==> src/rtl/alu_defs_pkg.sv <==
// Shared encodings for the EX-stage execute unit: ALUop codes, R-type
// funct codes and the internal operation enum produced by the decoder.
package alu_defs_pkg;

    localparam logic [1:0] ALUOP_ADD   = 2'b00;
    localparam logic [1:0] ALUOP_SUB   = 2'b01;
    localparam logic [1:0] ALUOP_RTYPE = 2'b10;
    localparam logic [1:0] ALUOP_OR    = 2'b11;

    localparam logic [5:0] FUNCT_ADD   = 6'b100000;
    localparam logic [5:0] FUNCT_SUB   = 6'b100010;
    localparam logic [5:0] FUNCT_AND   = 6'b100100;
    localparam logic [5:0] FUNCT_OR    = 6'b100101;
    localparam logic [5:0] FUNCT_NOR   = 6'b100111;
    localparam logic [5:0] FUNCT_SLT   = 6'b101010;
    localparam logic [5:0] FUNCT_SLTU  = 6'b101011;
    localparam logic [5:0] FUNCT_MULTU = 6'b011001;
    localparam logic [5:0] FUNCT_MFHI  = 6'b010000;
    localparam logic [5:0] FUNCT_MFLO  = 6'b010010;

    typedef enum logic [3:0] {
        OP_ADD,
        OP_SUB,
        OP_AND,
        OP_OR,
        OP_NOR,
        OP_SLT,
        OP_SLTU,
        OP_MULTU,
        OP_MFHI,
        OP_MFLO,
        OP_ILL
    } op_t;

endpackage

==> src/rtl/alu_op_decode.sv <==
// Combinational ALUop/funct decoder. When the multiplier is not built,
// multu/mfhi/mflo collapse onto the illegal operation.
module alu_op_decode
    import alu_defs_pkg::*;
#(
    parameter int MUL_EN = 1
) (
    input  logic [1:0] alu_op,
    input  logic [5:0] funct,
    output op_t        op
);

    localparam bit HAS_MUL = (MUL_EN != 0);

    // Map the two-level opcode onto a single internal operation.
    always_comb begin
        // NOTE: default assigned first so every path drives op -- no latch.
        op = OP_ILL;
        unique case (alu_op)
            ALUOP_ADD: op = OP_ADD;
            ALUOP_SUB: op = OP_SUB;
            ALUOP_OR:  op = OP_OR;
            ALUOP_RTYPE: begin
                case (funct)
                    FUNCT_ADD:   op = OP_ADD;
                    FUNCT_SUB:   op = OP_SUB;
                    FUNCT_AND:   op = OP_AND;
                    FUNCT_OR:    op = OP_OR;
                    FUNCT_NOR:   op = OP_NOR;
                    FUNCT_SLT:   op = OP_SLT;
                    FUNCT_SLTU:  op = OP_SLTU;
                    FUNCT_MULTU: op = HAS_MUL ? OP_MULTU : OP_ILL;
                    FUNCT_MFHI:  op = HAS_MUL ? OP_MFHI  : OP_ILL;
                    FUNCT_MFLO:  op = HAS_MUL ? OP_MFLO  : OP_ILL;
                    default:     op = OP_ILL;
                endcase
            end
        endcase
    end

endmodule

==> src/rtl/alu_exec_unit.sv <==
// Registered EX-stage ALU with valid/ready handshake, iterative unsigned
// shift-add multiplier into HI/LO and MFHI/MFLO read-back.
module alu_exec_unit
    import alu_defs_pkg::*;
#(
    parameter int WIDTH  = 32,
    parameter int MUL_EN = 1
) (
    input  logic             clk,
    input  logic             rst,
    input  logic             in_valid,
    output logic             in_ready,
    input  logic [1:0]       alu_op,
    input  logic [5:0]       funct,
    input  logic [WIDTH-1:0] a,
    input  logic [WIDTH-1:0] b,
    output logic             out_valid,
    input  logic             out_ready,
    output logic [WIDTH-1:0] result,
    output logic             zero,
    output logic             carryout,
    output logic             overflow,
    output logic             illegal,
    output logic             busy
);

    localparam int CW = $clog2(WIDTH);

    typedef enum logic {ST_IDLE, ST_MUL} mul_state_t;

    op_t                op;
    mul_state_t         state, state_next;
    logic               accept, start_mul, mul_done;
    logic [WIDTH-1:0]   hi, lo, mplier;
    logic [2*WIDTH-1:0] mcand, acc, acc_step;
    logic [CW-1:0]      count;

    logic               sub_sel;
    logic [WIDTH-1:0]   b_eff;
    logic [WIDTH:0]     add_full;
    logic               add_ovf;
    logic [WIDTH-1:0]   res_d;
    logic               carry_d, ovf_d, ill_d;

    alu_op_decode #(.MUL_EN(MUL_EN)) u_decode (
        .alu_op (alu_op),
        .funct  (funct),
        .op     (op)
    );

    assign busy      = (state == ST_MUL);
    assign in_ready  = !busy && (!out_valid || out_ready);
    assign accept    = in_valid && in_ready;
    assign start_mul = accept && (op == OP_MULTU);
    assign mul_done  = busy && (count == CW'(WIDTH - 1));

    // Shared adder: subtract is a + ~b + 1, carry of 1 means no borrow.
    assign sub_sel  = (op == OP_SUB);
    assign b_eff    = sub_sel ? ~b : b;
    assign add_full = {1'b0, a} + {1'b0, b_eff} + {{WIDTH{1'b0}}, sub_sel};
    assign add_ovf  = (a[WIDTH-1] == b_eff[WIDTH-1]) &&
                      (add_full[WIDTH-1] != a[WIDTH-1]);

    // One shift-add step: add the shifted multiplicand when the low multiplier bit is set.
    assign acc_step = acc + (mplier[0] ? mcand : '0);

    // Result and flags for every single-cycle operation.
    always_comb begin
        res_d   = '0;
        carry_d = 1'b0;
        ovf_d   = 1'b0;
        ill_d   = 1'b0;
        case (op)
            OP_ADD, OP_SUB: begin
                res_d   = add_full[WIDTH-1:0];
                carry_d = add_full[WIDTH];
                ovf_d   = add_ovf;
            end
            OP_AND:  res_d = a & b;
            OP_OR:   res_d = a | b;
            OP_NOR:  res_d = ~(a | b);
            OP_SLT:  res_d = {{(WIDTH-1){1'b0}}, ($signed(a) < $signed(b))};
            OP_SLTU: res_d = {{(WIDTH-1){1'b0}}, (a < b)};
            OP_MFHI: res_d = hi;
            OP_MFLO: res_d = lo;
            OP_ILL:  ill_d = 1'b1;
            default: res_d = '0;
        endcase
    end

    // Multiplier state register.
    always_ff @(posedge clk) begin
        // NOTE: non-blocking (<=) on all flops so each samples pre-edge values.
        if (rst) state <= ST_IDLE;
        else     state <= state_next;
    end

    // Multiplier next state: leave IDLE on a multu accept, return after the last step.
    always_comb begin
        state_next = state;
        case (state)
            ST_IDLE: if (start_mul) state_next = ST_MUL;
            ST_MUL:  if (mul_done)  state_next = ST_IDLE;
            default: state_next = ST_IDLE;
        endcase
    end

    // Multiplier datapath and HI/LO; reset also aborts an in-flight multiply.
    always_ff @(posedge clk) begin
        if (rst) begin
            mcand  <= '0;
            mplier <= '0;
            acc    <= '0;
            count  <= '0;
            hi     <= '0;
            lo     <= '0;
        end else if (start_mul) begin
            mcand  <= {{WIDTH{1'b0}}, a};
            mplier <= b;
            acc    <= '0;
            count  <= '0;
        end else if (busy) begin
            acc    <= acc_step;
            mcand  <= mcand << 1;
            mplier <= mplier >> 1;
            count  <= count + CW'(1);
            if (mul_done) {hi, lo} <= acc_step;
        end
    end

    // Output register: load on accept or multiply completion, clear when drained.
    always_ff @(posedge clk) begin
        if (rst) begin
            out_valid <= 1'b0;
            result    <= '0;
            zero      <= 1'b0;
            carryout  <= 1'b0;
            overflow  <= 1'b0;
            illegal   <= 1'b0;
        end else if (accept && !start_mul) begin
            out_valid <= 1'b1;
            result    <= res_d;
            zero      <= (res_d == '0);
            carryout  <= carry_d;
            overflow  <= ovf_d;
            illegal   <= ill_d;
        end else if (mul_done) begin
            out_valid <= 1'b1;
            result    <= '0;
            zero      <= 1'b1;
            carryout  <= 1'b0;
            overflow  <= 1'b0;
            illegal   <= 1'b0;
        end else if (out_ready) begin
            out_valid <= 1'b0;
        end
    end

endmodule
==> config.mk <==
export PLATFORM = ihp-sg13g2
export DESIGN_NAME = alu_exec_unit
export DESIGN_NICKNAME = d
export VERILOG_FILES = /design/src/rtl/alu_defs_pkg.sv /design/src/rtl/alu_op_decode.sv /design/src/rtl/alu_exec_unit.sv
export SDC_FILE = /design/constraint.sdc
export NUM_CORES = 1
export LEC_CHECK = 0
export BUFFER_PORTS_ARGS = -buffer_cell sg13g2_buf_4
export CAP_MARGIN = 20
export CORE_ASPECT_RATIO = 0.75
export CORE_MARGIN = 24
export CORE_UTILIZATION = 40
export DETAILED_ROUTE_END_ITERATION = 16
export PLACE_DENSITY = 0.7
export SLEW_MARGIN = 20
export SYNTH_ARGS = -nofsm -noshare
export SYNTH_HDL_FRONTEND = slang
export SYNTH_HIERARCHICAL = 1
export SYNTH_SLANG_ARGS = --single-unit
==> constraint.sdc <==
create_clock -name clk -period 4.4 [get_ports clk]
set_clock_uncertainty 0.2 [all_clocks]
set_input_delay 0.88 -clock clk [delete_from_list [all_inputs] [get_ports clk]]
set_output_delay 0.88 -clock clk [all_outputs]
set_load 0.02 [all_outputs]
Yosys cells after proc, flatten, opt, wreduce, memory -nomap -nowiden --
Cells that the tools add are included.
Operators by class: add/subtract/negate cells 4, order comparisons 2, equal/unequal tests 26, multiplexer cells 26, bitwise logic cells 6, reduce and logical (&&, ||, !) cells 19
Operators by type and width (count):
- one-hot mux 32 bit (8 select lines) | 1
- two-way mux 32 bit | 7
- adder 64 bit | 1
- less-than comparator 32 bit | 2
- two-way mux 64 bit | 1
- NOT 32 bit | 2
- == test 6 bit (second input constant) | 7
- one-hot mux 4 bit (10 select lines) | 1
- adder 32 x 32 -> 33 bit | 1
- adder 33 x 1 -> 33 bit | 1
- bitwise AND 32 bit | 1
- logical NOT 32 bit | 1
- bitwise OR 32 bit | 1
- == test 6 x 5 -> 1 bit (second input constant) | 3
- == test 4 x 3 -> 1 bit (second input constant) | 4
- one-hot mux 4 bit (4 select lines) | 1
- two-way mux 1 bit | 14
- == test 4 bit (second input constant) | 3
- == test 4 x 2 -> 1 bit (second input constant) | 2
- logical AND 1 bit | 6
- adder 5 x 1 -> 5 bit (second input constant) | 1
- == test 5 bit (second input constant) | 1
- == test 2 bit (second input constant) | 2
- == test 4 x 1 -> 1 bit (second input constant) | 1
- 13 further kinds | 18
Word-level totals: register bits 267, input port bits 76, output and inout port bits 39, logic and storage cells 97

Longest topological paths before layout --
Gate-level depths: netlist of the first run.
depth in word-level cells 11, gate-level depth with buffers 32, gate-level depth less buffers 23

Hierarchy --
The synthesis of the first run kept the hierarchy.
Modules (own cells, without submodules):
- alu_exec_unit | times used 1, cells an instance 3510, area each 43165.1 um2
- alu_op_decode | times used 1, cells an instance 32, area each 312.0 um2

Worst setup path before layout of the first run --
Ideal clock, no wire load.
path kind input-to-reg, start input port funct[5], end register zero, setup time 0.138 ns, data arrival time 4.185 ns, required time 4.062 ns, slack -0.123 ns, cell stages on the path 31, buffers on the path 8, path through nor2b_2 -> a22oi_1 -> o21ai_1 -> nor2b_1 -> buf_8 -> or2_1 -> buf_8 -> nor3_1 -> or4_1 -> buf_2 -> a221oi_1 -> buf_2 -> nand2_2 -> a22oi_1 -> a21o_1 -> buf_2 -> a221oi_1 -> buf_4 -> nand4_1 -> nand4_1 -> a221oi_1 -> a22oi_1 -> or3_1 -> buf_4 -> a221oi_1 -> a22oi_1 -> or3_1 -> buf_4 -> xnor2_1 -> nand2_1 -> a221oi_1
Between the ends: word-level cells in the longest chain between the ends 10, elaborated cells on any way between the ends 33, classes of those cells 2 x add/sub; 19 x eq/ne; 5 x mux; 7 x reduce/logical
RTL lines:
- from (decl) | line alu_exec_unit.sv:14 | input logic [5:0] funct,
- == test 6 x 5 -> 1 bit or == test 6 bit (tied branches) | line alu_op_decode.sv:24 | case (funct)
- one-hot mux 4 bit (10 select lines) * | line alu_op_decode.sv:24
- one-hot mux 4 bit (4 select lines) * | line alu_op_decode.sv:19 | unique case (alu_op)
- named net op[2] | line alu_exec_unit.sv:31 | op_t op;
- == test 4 x 1 -> 1 bit | line alu_exec_unit.sv:58, alu_exec_unit.sv:73
- two-way mux 32 bit | line alu_exec_unit.sv:59 | assign b_eff = sub_sel ? ~b : b;
- adder 32 x 32 -> 33 bit | line alu_exec_unit.sv:60 | assign add_full = {1'b0, a} + {1'b0, b_eff} + {{WIDTH{1'b0}}, sub_sel};
- adder 33 x 1 -> 33 bit | line alu_exec_unit.sv:60
- one-hot mux 32 bit (8 select lines) | line alu_exec_unit.sv:73 | case (op)
- logical NOT 32 bit | line alu_exec_unit.sv:143 | zero <= (res_d == '0);
- two-way mux 1 bit | line alu_exec_unit.sv:140 | end else if (accept && !start_mul) begin
- to (signal assigned) | line alu_exec_unit.sv:143
- to (decl) | line alu_exec_unit.sv:20 | output logic zero,
Mark *: on every way through the listed nets, which the timed path passes. The rest lies on a longest branch. A chain may end at the register's enable or synchronous reset.

Final worst setup path of the first run --
Ends and elaborated chain as after synthesis.

==> impl_metrics.ini, run 1 <==
[run_status]
violations = negative setup slack
status = complete, but fails checks

[synth]
synth_area_per_cell_sq_um = 12.3
yosysMostFrequentCell = nor2_1
synth-seq-cells = 267
synth_area_sq_um = 43500
synthDistinctLibCells = 37
yosysSeqAreaShare = 0.301
synth_top_area_share = 0.301
synth_common_cells = 424 x nor2_1, 395 x buf_1, 377 x nand2_1
ys_top_cells_by_area = dfrbpq_1 30%, a21oi_1 7.7%, nor2_1 7.1%
synth_ff_type = dfrbpq_1
synth_top_cell_by_area = dfrbpq_1
synthCells = 3542
ys_warn_count = 4

[layout]
drive_above_1_share = 0.0690
syn2layout_area_growth_pct = 16.0
nNetsFinal = 4159
fin_util = 0.474
n_antenna_cell = 0
fillers = 6599

[setup_path]
path_max_fanout = 6
worstSetupPathType = in -> reg
path_buf_inv = 10
cp_slowest_stage_delay_ns = 0.26
cp-start-kind = input port
cp_slowest_cell = a221oi_1
cpMostUsedCell = buf_2
arrival_ns = 4.54
reg2reg_to = hi[4]$_SDFFE_PP0P_
critPathRequiredTime_ns = 4.33
reg2reg_from = mcand[0]$_SDFFE_PP0P_
r2r_slack_ns = 0.55
path_delay_family = simple AND/OR/NAND/NOR gates
endpoint_kind = register
rr_worst_depth = 20

[timing]
period_minus_slack_ns = 4.61
fmax_ghz = 0.217
slew_violations = 0
post-route-period-util = 1.05
rsz0062_at_grt = yes
relSlewSlack = 0.694
fin_tns_setup_ns = -0.750
layout_setup_ws_ns = -0.206
hold_violations = 0
tightest_slew_ns = 0.767
drv_fanout = 0
finalSetupViolCount = 6
timing.hold.ws_ns = 0.0965

[clock_network]
clk_path_buf_depth = 3
h-tree-depth = 3
path_clk_slew_ns = 0.03
cts_made_buffers = 43
tritoncts = done
clk_latency_ns = 0.28
root_buffer = buf_16
cts_sinks = 267

[min_path]
min_delay_worst_endpoint = lo[12]$_SDFFE_PP0P_
hp-start = lo[12]$_SDFFE_PP0P_
hold_depth = 2
hold_class = reg -> reg

[floorplanning]
start_util = 0.408
io-pin-count = 115
dieArea_sq_um = 143000
die_width_um = 429
die_y_um = 334
coreArea_sq_um = 106000
rows = 74
nWellTaps = 0

[route]
firstDrtPassIters = 5
ant_nets = 0
remaining_drc_errors = 0
viasPerCell = 6.16
wirelength_um = 109000
drt-initial-drc-count = 1482
routedWlPerCell_um = 26.6
vias = 25182

[run]
cap_violations = 0

[placement]
place_hpwl_um = 87500
post-place-ws_ns = -0.542
gp_congestion = 0.512
io_buffers = 114

[global_route]
grt_start_max_net_pins = 9
first_global_vias = 24920
overflow = 0
grt_pass1_wl_um = 166000
antenna_found_initial = 0
grt_util_all_layers = 0.0958

[pwr]
ir_drop_mv = 7.84
power.density_nw_per_um2 = 134
power_leakage_nw = 3700
-- logic make-up (layout without fill, tap and decap cells) --
group                  count (synthesis)  count (layout)  share of synthesized area
AND/OR/NAND/NOR                     1421            1421                      0.273
AO/OA/AOI/OAI                       1005            1005                      0.230
buffers and inverters                558             838                     0.0983
XOR/XNOR                             271             271                     0.0905
flip-flops                           267             267                      0.301
multiplexers                          19              19                    0.00793
other                                  1             267                   0.000167
-- registers in the layout, indices dropped and copies added, names as in the netlist --
| register | count |
|---|---|
| acc | 64 |
| count | 5 |
| illegal | 1 |
| lo | 32 |
| zero | 1 |
| hi | 32 |
| overflow | 1 |
| carryout | 1 |
| mcand | 64 |
| result | 32 |
| busy | 1 |
| out_valid | 1 |
| mplier | 32 |
-- stage by stage --
stage | cell area [sq um] | cells | total power [mW]
after floorplan | 45400 | 3808 | 3.92
after global placement | 47600 | 4000 | 4.21
after detailed placement | 47600 | 4000 | 4.22
after CTS | 50000 | 4073 | 6.72
after global routing | 50400 | 4088 | 6.94
final | 50400 | 4088 | 6.76
-- worst min-delay path: stages, from the launching register on --
cell and delay (ns):
dfrbpq_1 0.18, nand2_1 0.04, a21oi_1 0.05
-- repair_timing --
| action | CTS | global route |
|---|---|---|
| endpoints found under the setup margin | 4 | 10 |
| setup buffers | 24 | 15 |
| hold buffers | 0 | 0 |
| gates resized for setup | 6 | 39 |
| pin swaps | 16 | 36 |
-- final cells by class --
class	instances	area [sq um]	share of cell area
Sequential cell	267	13100	0.259
Tie cell	267	1940	0.0384
Multi-Input combinational cell	2716	26300	0.520
Timing Repair Buffer	686	6350	0.126
Inverter	102	555	0.0110
Clock buffer	50	2270	0.0450
-- layer usage --
metal,wire length [um],up-vias,track usage,part of all wire
Metal1,-,12989,-,-
Metal2,50000,11440,0.209,0.46
Metal3,53900,737,0.175,0.50
Metal4,4470,16,0.00178,0.041
Metal5,156,-,0,0.0014
-- report_power, final --
| group | switching [mW] | internal (mW) | total, mW |
|---|---|---|---|
| clock network | 0.843 | 1.65 | 2.50 |
| logic | 0.531 | 0.389 | 0.920 |
| registers | 0.0124 | 3.33 | 3.34 |
-- how the worst max path moves through the flow --
stage,from,to,slack [ns],depth (start not counted)
5_1_grt,funct[5],result[31]$_SDFFE_PP0P_,-0.40,29
3_5_place_dp,funct[4],zero$_SDFFE_PP0P_,-0.54,26
2_1_floorplan,funct[5],zero$_SDFFE_PP0P_,-0.05,31
6_report,funct[5],zero$_SDFFE_PP0P_,-0.21,31
4_1_cts,funct[4],zero$_SDFFE_PP0P_,0.0002,28
3_3_place_gp,funct[4],zero$_SDFFE_PP0P_,-0.42,26
-- placed cells by master (no fill, tap or decap), types with 63 or more instances in the layout --
cell type    n
a22oi_1    226
nand3_1     92
and2_1      91
nand2_1    377
tiehi      267
buf_4      124
xnor2_1    173
xor2_1      98
a21oi_1    363
inv_1      102
nand2b_1    63
buf_1      487
nor2b_1     99
nor2_1     424
o21ai_1    308
nor3_1      75
dfrbpq_1   267
No activity file was read; power rests on OpenSTA's default activity.
==> run 2, diff against run 1 <==
--- a/config.mk
+++ b/config.mk
@@ -7,7 +7,7 @@
 export LEC_CHECK = 0
 export BUFFER_PORTS_ARGS = -buffer_cell sg13g2_buf_4
 export CAP_MARGIN = 20
-export CORE_ASPECT_RATIO = 0.75
+export CORE_ASPECT_RATIO = 1.2
 export CORE_MARGIN = 24
 export CORE_UTILIZATION = 40
 export DETAILED_ROUTE_END_ITERATION = 16
==> impl_metrics.ini, run 2 (synthesis gave the netlist of run 1 again) <==
[run_status]
status = complete, but fails checks
violations = negative setup slack

[setup_path]
worstSetupPathType = in -> reg
path_delay_family = compound AO/OA/AOI/OAI gates
path_max_fanout = 5
critPathRequiredTime_ns = 4.33
endpoint_kind = register
reg2reg_from = mcand[0]$_SDFFE_PP0P_
cp_slowest_stage_delay_ns = 0.25
cp-startpoint = funct[5]
path_buf_inv = 2
cpMostUsedCell = a221oi_1
cp_slowest_cell = a221oi_1
cp-start-kind = input port
arrival_ns = 4.53

[pwr]
ir_drop_mv = 4.76
power_leakage_nw = 3750
power.density_nw_per_um2 = 134
power_mw = 6.73

[route]
routedWlPerCell_um = 26.5
remaining_drc_errors = 0
firstDrtPassIters = 5
drt-initial-drc-count = 1909
wirelength_um = 108000
vias = 25707
ant_nets = 0
viasPerCell = 6.31

[global_route]
overflow = 0
grt_start_max_net_pins = 9
antenna_found_initial = 1
grt_util_all_layers = 0.0958
first_global_vias = 24038
grt_pass1_wl_um = 164000

[floorplanning]
coreArea_sq_um = 107000
die_y_um = 409
io-pin-count = 115
start_util = 0.407
rows = 94
die_width_um = 349
nWellTaps = 0
dieArea_sq_um = 143000

[clock_network]
clk_path_buf_depth = 3
cts_sinks = 267
postCtsHoldBufs = 0
clk_latency_ns = 0.28
path_clk_slew_ns = 0.03
root_buffer = buf_16
tritoncts = done
h-tree-depth = 3
cts_made_buffers = 43

[timing]
hold_violations = 0
drv_fanout = 0
period_minus_slack_ns = 4.60
fin_tns_setup_ns = -0.503
relSlewSlack = 0.781
finalSetupViolCount = 6
slew_violations = 0
timing.hold.ws_ns = 0.0959
layout_setup_ws_ns = -0.198
fmax_ghz = 0.217
post-route-period-util = 1.05
rsz0062_at_grt = yes
tightest_slew_ns = 0.550

[layout]
nNetsFinal = 4147
final_cell_area_sq_um = 50100
final_cells = 4076
n_antenna_cell = 0
drive_above_1_share = 0.0601
reg_top3 = acc (64), mcand (64)
syn2layout_area_growth_pct = 15.3
layout_common_cells = 506 x buf_1, 424 x nor2_1, 377 x nand2_1, 364 x a21oi_1, 308 x o21ai_1
mostFrequentLayoutCell = buf_1
fin_util = 0.469

[placement]
io_buffers = 114
place_hpwl_um = 87900
post-place-ws_ns = -0.299
dpl_cell_area_sq_um = 47500
dp_cells = 4004
gp_congestion = 0.556

[min_path]
hold_class = reg -> reg
hp-start = mplier[11]$_SDFFE_PP0P_

[run]
cap_violations = 0
[run 2: what timing repair did]
| action | CTS | global route |
|---|---|---|
| resized for setup | 0 | 24 |
| endpoints found under the setup margin | 0 | 9 |
| setup buffers | 0 | 22 |
| hold endpoints to repair | 0 | 0 |
[run 2: final cells by class]
type	count	area (sq um)
fillers	6658	56800
multi-input cells	2716	26200
flip-flops and latches	267	13100
repair buffers	674	6080
clock buffers	50	2270
tie cells	267	1940
inverters	102	555
[run 2: path summary, 6_finish.rpt]
path / slack, ns / to / cells past startpoint
worst min register to register: 0.1 / mplier[11]$_SDFFE_PP0P_ / 2
worst max-delay path: -0.20 / zero$_SDFFE_PP0P_ / 25
worst min-delay path: 0.1 / mplier[11]$_SDFFE_PP0P_ / 2
worst max register to register: 0.48 / acc[36]$_SDFFE_PP0P_ / 19
[run 2: routing by layer]
layer	vias up	share of wire	track usage	wire, um
Metal1	12983	-	-	-
Metal2	11636	0.51	0.251	54900
Metal3	1073	0.41	0.139	44300
Metal4	15	0.081	0.00511	8760
Metal5	-	0.0012	0	125
[run 2: where the power goes]
group          internal (mW)  switching [mW]
Clock                   1.65           0.816
Sequential              3.33          0.0135
Combinational          0.376           0.546
[run 2: worst min-delay path: stages (launching register included)]
cell      delay (ns)
dfrbpq_1        0.17
nand2_1         0.03
a21oi_1         0.05
==> run 3, diff against run 2 <==
--- a/config.mk
+++ b/config.mk
@@ -5,13 +5,14 @@
 export SDC_FILE = /design/constraint.sdc
 export NUM_CORES = 1
 export LEC_CHECK = 0
+export ABC_AREA = 1
 export BUFFER_PORTS_ARGS = -buffer_cell sg13g2_buf_4
 export CAP_MARGIN = 20
 export CORE_ASPECT_RATIO = 1.2
 export CORE_MARGIN = 24
 export CORE_UTILIZATION = 40
 export DETAILED_ROUTE_END_ITERATION = 16
-export PLACE_DENSITY = 0.7
+export PLACE_DENSITY = 0.71
 export SLEW_MARGIN = 20
 export SYNTH_ARGS = -nofsm -noshare
 export SYNTH_HDL_FRONTEND = slang
==> impl_metrics.ini, run 3 <==
[route]
drt-initial-drc-count = 910
ant_nets = 0
viasPerCell = 5.57
firstDrtPassIters = 5
routedWlPerCell_um = 21.8
remaining_drc_errors = 0
wirelength_um = 72600
vias = 18526

[floorplanning]
rows = 83
coreArea_sq_um = 83400
dieArea_sq_um = 116000
nWellTaps = 0
die_y_um = 368
start_util = 0.408
die_width_um = 314
io-pin-count = 115

[pwr]
power_leakage_nw = 2800
ir_drop_mv = 7.83
power.density_nw_per_um2 = 156
power_mw = 6.41

[min_path]
hold_class = reg -> reg

[placement]
dpl_cell_area_sq_um = 38200
io_buffers = 114
place_hpwl_um = 59200
gp_congestion = 0.527
post-place-ws_ns = -0.483
dp_cells = 3210

[synth]
synth_top_cell_by_area = dfrbpq_1
synthCells = 2701
synth_ff_type = dfrbpq_1
synth_common_cells = 416 x a21oi_1, 393 x nand2_1, 306 x inv_1
ys_warn_count = 4
synth_area_per_cell_sq_um = 12.6
synthDistinctLibCells = 40
ys_top_cells_by_area = dfrbpq_1 38%, a21oi_1 11%, nand2_1 8.4%
synth-seq-cells = 267
yosysSeqAreaShare = 0.384
yosysMostFrequentCell = a21oi_1
synth_top_area_share = 0.384
synth_area_sq_um = 34100

[timing]
layout_setup_ws_ns = -0.182
period_minus_slack_ns = 4.58
hold_violations = 0
slew_violations = 0
fmax_ghz = 0.218
finalSetupViolCount = 7
tightest_slew_ns = 0.499
drv_fanout = 0
fin_tns_setup_ns = -0.627
relSlewSlack = 0.801
post-route-period-util = 1.04
rsz0062_at_grt = yes

[layout]
drive_above_1_share = 0.0983
mostFrequentLayoutCell = a21oi_1
layout_common_cells = 413 x a21oi_1, 379 x nand2_1, 366 x buf_1, 305 x inv_1, 297 x nor2_1
nNetsFinal = 3397
n_antenna_cell = 0
final_cell_area_sq_um = 41200
fillers = 5113
syn2layout_area_growth_pct = 20.9
final_cells = 3326
reg_top3 = acc (64), mcand (64)

[clock_network]
clk_path_buf_depth = 3
cts_made_buffers = 43
clk_latency_ns = 0.27
cts_sinks = 267
tritoncts = done
path_clk_slew_ns = 0.02
h-tree-depth = 3
postCtsHoldBufs = 0
root_buffer = buf_16

[global_route]
metal4_usage = 0.00239
gr-usage-metal3 = 0.128
grt_start_max_net_pins = 9
grt_pass1_wl_um = 115000
overflow = 0
first_global_vias = 18161
grt.busiest_layer = Metal2
grt_util_all_layers = 0.0813
metal2_usage = 0.202
antenna_found_initial = 0

[setup_path]
critPathRequiredTime_ns = 4.35
worstSetupPathType = in -> reg
path_buf_inv = 8
path_delay_family = simple AND/OR/NAND/NOR gates
arrival_ns = 4.53
cp_slowest_stage_delay_ns = 0.18
cpMostUsedCell = nand2_2
endpoint_kind = register
path_max_fanout = 5
cp-start-kind = input port
cp_slowest_cell = nand4_1

[run]
cap_violations = 0

[run_status]
status = complete, but fails checks
violations = negative setup slack
run 3: cell types whose count changed after synthesis, sizes merged, moves of 86 or more:
cell / change
buf: -272
xnor2: -103
a22oi: -144
nand2: +86
o21ai: -92
nor2: -113
inv: +212
run 3: final cells by class:
cell class,count,area (sq um),share of cell area
sequential,267,13100,0.318
clock buffer,50,2270,0.0551
multi-input combinational,1932,17600,0.427
timing repair buffer,496,4550,0.110
tie,267,1940,0.0470
inverter,314,1750,0.0426
run 3: worst paths after layout:
path                                 end                    from  slack, ns  cells after the start
setup / recovery       zero$_SDFFE_PP0P_                funct[5]      -0.18                     48
hold / removal    result[1]$_SDFFE_PP0P_  result[1]$_SDFFE_PP0P_       0.10                      2
setup reg to reg     hi[26]$_SDFFE_PP0P_  mplier[0]$_SDFFE_PP0P_       0.38                     45
hold reg to reg   result[1]$_SDFFE_PP0P_  result[1]$_SDFFE_PP0P_       0.10                      2
run 3: power by group:
part / total (mW) / switching [mW] / internal (mW)
Clock: 2.43 / 0.775 / 1.65
Combinational: 0.648 / 0.375 / 0.272
Sequential: 3.34 / 0.0101 / 3.33
run 3: timing repair:
action | in CTS | in global routing
gates resized for setup | 14 | 30
pin swaps | 9 | 18
setup endpoints to repair | 5 | 38
setup buffers | 54 | 16
run 3: tightest hold or removal path, stage by stage, from the launching register on:
cell and delay [ns]:
dfrbpq_1 0.17, nand2_1 0.04, a21oi_1 0.05
run 3: per-stage QoR:
| stage | hold WS (ns) | utilization |
|---|---|---|
| 2_1_floorplan | 0.0838 | - |
| 3_3_place_gp | 0.0930 | 0.458 |
| 3_5_place_dp | 0.0964 | 0.458 |
| 4_1_cts | 0.104 | 0.491 |
| 5_1_grt | 0.119 | 0.494 |
| 6_report | 0.103 | 0.494 |
run 3: per-layer routing:
metal	wire, um	share of wire
Metal2	38100	0.53
Metal3	31400	0.43
Metal5	85	0.0012
Metal4	3010	0.042
run 3: kinds of logic (layout without fill, tap and decap cells):
family          after synthesis  count (layout)  synth area share
compound gates              754             754             0.211
other cells                   1             267          0.000213
flops                       267             267             0.384
simple gates               1084            1084             0.262
xor+xnor                     94              94            0.0401
buf+inv                     501             860             0.103
